===== config.mk =====
export PLATFORM = asap7
export DESIGN_NAME = block_mm_acc
export DESIGN_NICKNAME = d
export VERILOG_FILES = /design/src/rtl/block_mm_acc.sv
export SDC_FILE = /design/constraint.sdc
export NUM_CORES = 2
export LEC_CHECK = 0
export BUFFER_PORTS_ARGS = -buffer_cell BUFx2_ASAP7_75t_R
export CAP_MARGIN = 20
export CORE_MARGIN = 0.75
export CORE_UTILIZATION = 29
export CORNER = TC
export DETAILED_ROUTE_END_ITERATION = 10
export PLACE_DENSITY = 0.57
export SYNTH_ARGS = -nofsm -noshare
export SYNTH_HDL_FRONTEND = slang
export SYNTH_SLANG_ARGS = --single-unit

===== constraint.sdc =====
# times in ps, capacitances in fF
create_clock -name clk -period 3370 [get_ports clk]
set_clock_uncertainty 5 [all_clocks]
set_input_delay 337 -clock clk [delete_from_list [all_inputs] [get_ports clk]]
set_output_delay 337 -clock clk [all_outputs]
set_load 5 [all_outputs]

===== src/rtl/block_mm_acc.sv =====
// ============================================================================
// Module      : block_mm_acc
// Description : Sequential TN x TN signed tile multiply-accumulate. The block
//               performs one MAC per cycle and saturates each result on write.
// Revision    : 1.0 - initial release
// ============================================================================
`timescale 1ns/1ps
`default_nettype none

module block_mm_acc #(
  parameter int TN   = 4,
  parameter int DW   = 16,
  parameter int ACCW = 34
) (
  input  logic                          clk,
  input  logic                          rst,
  input  logic                          start,
  input  logic                          acc_en,
  input  logic [TN-1:0][TN-1:0][DW-1:0] A,
  input  logic [TN-1:0][TN-1:0][DW-1:0] B,
  output logic [TN-1:0][TN-1:0][DW-1:0] O,
  output logic                          busy,
  output logic                          done
);

  localparam int c_cw = $clog2(TN);
  localparam logic [c_cw-1:0] c_last = c_cw'(TN - 1);
  localparam logic signed [ACCW-1:0] c_max = {{(ACCW-DW+1){1'b0}}, {(DW-1){1'b1}}};
  localparam logic signed [ACCW-1:0] c_min = {{(ACCW-DW+1){1'b1}}, {(DW-1){1'b0}}};

  if (TN < 2) begin : g_bad_tn
    $error("block_mm_acc: TN must be at least 2");
  end
  if (ACCW < 2*DW + $clog2(TN)) begin : g_bad_accw
    $error("block_mm_acc: ACCW too narrow for a lossless dot product");
  end

  typedef enum logic [0:0] {
    IDLE = 1'b0,
    RUN  = 1'b1
  } state_t;

  state_t                          r_state;
  state_t                          w_state_next;
  logic [TN-1:0][TN-1:0][DW-1:0]   r_a;
  logic [TN-1:0][TN-1:0][DW-1:0]   r_b;
  logic [TN-1:0][TN-1:0][DW-1:0]   r_o;
  logic                            r_acc_en;
  logic [c_cw-1:0]                 r_row;
  logic [c_cw-1:0]                 r_col;
  logic [c_cw-1:0]                 r_k;
  logic signed [ACCW-1:0]          r_acc;
  logic                            r_done;

  logic                            w_last_k;
  logic                            w_last_col;
  logic                            w_last_row;
  logic                            w_last;
  logic                            w_accept;
  logic [DW-1:0]                   w_o_cur;
  logic signed [2*DW-1:0]          w_prod;
  logic signed [ACCW-1:0]          w_prod_ext;
  logic signed [ACCW-1:0]          w_base;
  logic signed [ACCW-1:0]          w_sum;
  logic [DW-1:0]                   w_sat;

  assign w_last_k   = (r_k   == c_last);
  assign w_last_col = (r_col == c_last);
  assign w_last_row = (r_row == c_last);
  assign w_last     = w_last_k && w_last_col && w_last_row;
  assign w_accept   = (r_state == IDLE) && start;

  // The first MAC of each dot product seeds the accumulator from O (or zero).
  assign w_o_cur    = r_o[r_row][r_col];
  assign w_prod     = $signed(r_a[r_row][r_k]) * $signed(r_b[r_k][r_col]);
  assign w_prod_ext = {{(ACCW-2*DW){w_prod[2*DW-1]}}, w_prod};
  assign w_base     = r_acc_en ? {{(ACCW-DW){w_o_cur[DW-1]}}, w_o_cur} : '0;
  assign w_sum      = ((r_k == '0) ? w_base : r_acc) + w_prod_ext;

  always_comb begin
    w_sat = w_sum[DW-1:0];
    if (w_sum > c_max) begin
      w_sat = c_max[DW-1:0];
    end else if (w_sum < c_min) begin
      w_sat = c_min[DW-1:0];
    end
  end

  always_ff @(posedge clk or posedge rst) begin
    if (rst) begin
      r_state <= IDLE;
    end else begin
      r_state <= w_state_next;
    end
  end

  always_comb begin
    w_state_next = r_state;
    case (r_state)
      IDLE:    if (start)  w_state_next = RUN;
      RUN:     if (w_last) w_state_next = IDLE;
      default: w_state_next = IDLE;
    endcase
  end

  always_ff @(posedge clk or posedge rst) begin
    if (rst) begin
      r_a      <= '0;
      r_b      <= '0;
      r_o      <= '0;
      r_acc_en <= 1'b0;
      r_row    <= '0;
      r_col    <= '0;
      r_k      <= '0;
      r_acc    <= '0;
      r_done   <= 1'b0;
    end else begin
      r_done <= (r_state == RUN) && w_last;
      if (w_accept) begin
        r_a      <= A;
        r_b      <= B;
        r_acc_en <= acc_en;
      end
      if (r_state == RUN) begin
        r_acc <= w_sum;
        if (w_last_k) begin
          r_o[r_row][r_col] <= w_sat;
          r_k               <= '0;
          if (w_last_col) begin
            r_col <= '0;
            r_row <= w_last_row ? '0 : r_row + 1'b1;
          end else begin
            r_col <= r_col + 1'b1;
          end
        end else begin
          r_k <= r_k + 1'b1;
        end
      end
    end
  end

  assign O    = r_o;
  assign busy = (r_state == RUN);
  assign done = r_done;

endmodule

`default_nettype wire


==> Implementation_results.wiki <==
{| class="wikitable"
! Metric !! Value
|-
| Status || complete, but fails checks
|-
| Violations in the final reports || max-slew violations
|-
| Hold buffers post-CTS || 0
|-
| Clock Root Buffer || BUFx16f_ASAP7_75t_R
|-
| Slew Limit Headroom || -5.54%
|-
| Global-route wire length before repair || 35,200 microns
|-
| Final non-filler cell total || 7,754
|-
| Arrival time of data at the critical path endpoint || 1829 ps
|-
| Number of nets in the finished design || 7,928
|-
| Post-synthesis register bit count || 811
|-
| Clock transition at the registers of the reported paths || 16 ps
|-
| Biggest fanout along the worst timing path || 81
|-
| Period minus WS final || 1744 ps
|-
| Vias per cell || 7.62
|-
| Core ar. || 0.00270 sq mm
|-
| H-tree levels || 2
|-
| Maximum number of pins on one net before global-route repair || 170
|-
| Post-Route WL || 25,000 microns
|-
| Worst hold path endpoint || r_a[188]
|-
| Distinct cells, synth || 45
|-
| CP endpoint kind || register
|-
| Fraction of synthesized cell area taken by the top area cell type || 39.0%
|-
| Setup bufs post-CTS || 0
|-
| Iter 0 DRT Violations || 1,698
|-
| Yosys Warn Count || 1
|-
| Vias after detailed routing || 59,100
|-
| # setup viols final || 0
|-
| Standard-cell row count || 192
|-
| Total Die Area || 0.00288 sq mm
|-
| Depth of the worst register-to-register path || 25
|-
| Initial cell density of the core || 29.2%
|-
| TritonCTS clock tree || built
|-
| Post-route ant nets || 0
|-
| Most frequently used flop master after synthesis || DFFASRHQNx1_ASAP7_75t_R
|-
| Total inserted antenna cells || 0
|-
| Hold Worst Slack || 64.1 ps
|-
| Fraction of layout cells with a size suffix above 1 || 36.5%
|-
| Class of the tightest hold or removal check || reg2reg
|-
| Setup slack of the worst register-to-register path || 1626 ps
|-
| Post-cts sizing count || 0
|-
| Input/output buffers || 773
|-
| RSZ-0062 raised after global routing || false
|-
| Final Hold Vio Count || 0
|-
| Proportion of register bits with asynchronous set or reset after synthesis || 100%
|-
| Number of pins with negative max-slew slack in the final report || 31
|-
| Y dimension of the die || 53.6 microns
|-
| Required @ worst endpoint || 3455 ps
|-
| Share of the clock period used by the worst path after layout || 51.8%
|-
| Reg2Reg Launch Point || r_k[0]
|-
| Part of the Yosys area used for sequential elements || 39.0%
|-
| Reported max-cap violation count || 0
|-
| Netlist area before placement || 788 sq um
|-
| DRC violation count after routing || 0
|-
| Total clock buffers created by CTS || 48
|-
| Post-detailed-placement half-perimeter wirelength || 19,200 microns
|-
| Sum Neg Setup Slack || 0 ps
|-
| Area added between synthesis and finish || 14.2%
|-
| Wire per inst || 3.23 microns
|-
| Maximum frequency from static timing analysis || 573 MHz
|-
| Min-delay src || r_a[188]
|-
| Worst flop-to-flop path endpoint || O[177]
|-
| Synth Instances || 5,868
|-
| Hold path depth || 2
|-
| Worst Max-Slew Pin Slew || 338 ps
|-
| Mean cell area of the mapped netlist || 0.134 sq um
|-
| Final weighted congestion of routability-driven global placement || 0.602
|-
| First-pass DRT Iterations || 4
|-
| Die width || 53.6 microns
|-
| GR Util All Layers || 10.1%
|-
| Placed Cells || 7,663
|-
| Kind of launch point of the worst setup path || register
|-
| Crit path launch || r_k[0]
|-
| Biggest area contributors in the synthesized netlist || DFFASRHQNx1_ASAP7_75t_R (39%), NAND2x1_ASAP7_75t_R (11%), OA21x2_ASAP7_75t_R (8.1%), FAx1_ASAP7_75t_R (7.1%), OA211x2_ASAP7_75t_R (5.1%)
|-
| Max clock buf depth || 3
|-
| Critical path class || reg2reg
|-
| Via count of the first global-routing pass || 51,700
|-
| Total congestion overflow || 0
|-
| IO Pins || 774
|-
| CTS sink count || 811
|-
| Clock latency reported for the late side of the worst-skew pair || 102 ps
|-
| Post-synth top area cell || DFFASRHQNx1_ASAP7_75t_R
|}
## cell usage in the layout (no fill, tap or decap), types with 118 or more instances in the layout
cell type / Yosys / final
NAND2x1_ASAP7_75t_R: 990 / 989
INVx1_ASAP7_75t_R: 889 / 885
DFFASRHQNx1_ASAP7_75t_R: 811 / 811
TIEHIx1_ASAP7_75t_R: 1 / 811
FAx1_ASAP7_75t_R: 274 / 274
OA22x2_ASAP7_75t_R: 142 / 142
OA21x2_ASAP7_75t_R: 622 / 622
AND3x1_ASAP7_75t_R: 118 / 118
BUFx2_ASAP7_75t_R: 378 / 779
OR3x1_ASAP7_75t_R: 143 / 143
AND2x2_ASAP7_75t_R: 311 / 311
OA211x2_ASAP7_75t_R: 345 / 345
AO21x1_ASAP7_75t_R: 238 / 238
## area by class of cell
class,instances,area [sq um]
Tap cell,578,16.9
Clock buffer,72,24.2
Fill cell,12800,1800
Timing Repair Buffer,832,63.7
Multi-Input combinational cell,3743,409
Inverter,891,39.1
Clock inverter,16,4.02
Sequential cell,811,307
Tie cell,811,35.5
## critical path, stage by stage (launching register included)
cell	delay, ps
DFFASRHQNx1_ASAP7_75t_R	95
BUFx3_ASAP7_75t_R	63
BUFx6f_ASAP7_75t_R	65
NOR2x1_ASAP7_75t_R	129
AO21x1_ASAP7_75t_R	41
AND4x1_ASAP7_75t_R	101
XNOR2x2_ASAP7_75t_R	57
XNOR2x2_ASAP7_75t_R	30
AND2x2_ASAP7_75t_R	41
FAx1_ASAP7_75t_R	107
INVx1_ASAP7_75t_R	56
FAx1_ASAP7_75t_R	79
FAx1_ASAP7_75t_R	78
FAx1_ASAP7_75t_R	62
INVx1_ASAP7_75t_R	24
FAx1_ASAP7_75t_R	102
XOR2x2_ASAP7_75t_R	62
AND3x1_ASAP7_75t_R	36
AND4x1_ASAP7_75t_R	32
OA211x2_ASAP7_75t_R	31
NOR3x1_ASAP7_75t_R	18
OR3x1_ASAP7_75t_R	31
OR5x1_ASAP7_75t_R	69
OR4x1_ASAP7_75t_R	96
AO21x1_ASAP7_75t_R	63
OA22x2_ASAP7_75t_R	39
## registers in the layout, indices dropped and copies added (netlist names)
register	count
r_a	256
r_row	2
O	256
done	1
busy	1
r_col	2
r_acc_en	1
r_acc	34
r_b	256
r_k	2
## Yosys cell counts (all sizes together), types with 11 or more instances
master,n
OAI22,11
OA21,622
NOR2,107
INV,891
AND2,313
OAI21,25
OR3,143
MAJ,34
AOI21,29
XOR2,60
AND4,19
OA211,345
FA,274
BUF,422
OR5,17
AOI211,12
AND3,118
OR2,39
DFFASRHQN,811
AO21,250
NAND2,991
OA33,13
OA22,142
XNOR2,105
OR4,31
## layer usage
metal	up-vias	track usage, %	routed length, microns
M1	20100	-	-
M3	4165	20.3	12000
M2	34200	23.4	9040
M6	0	0.0235	6
M7	-	0	0
M4	697	2.71	2630
M5	10	3.31	1360
## cell families (layout without fill, tap and decap cells)
family / after synthesis / in the layout / synth area share (%)
AOI/OAI and AO/OA: 1478 / 1478 / 20.7
xor gates and xnor gates: 165 / 165 / 3.36
adders and majority gates: 308 / 308 / 7.66
buffers and inverters: 1313 / 1811 / 9.05
DFF: 811 / 811 / 39.0
other: 1 / 811 / 0.00555
and+or+nand+nor: 1792 / 1792 / 20.2
## stage by stage
stage	worst slack [ps]	util (%)	cell area (sq um)
3_5_place_dp	1710	32.2	870
4_1_cts	1705	33.3	899
6_report	1626	33.3	900
3_3_place_gp	1716	32.2	870
2_1_floorplan	752	-	823
5_1_grt	1570	33.3	900
## worst max path at each step
stage,end,slack [ps],cells past startpoint
finish,O[177],1626,25
detailed placement,O[177],1710,27
CTS,O[189],1705,26
floorplan,O[0],752,1
global placement,O[33],1716,26
global route,O[177],1570,25
Power is left out: the tool's default activity adds up to more than one toggle a clock period on the data nets, which glitch-free logic cannot reach.
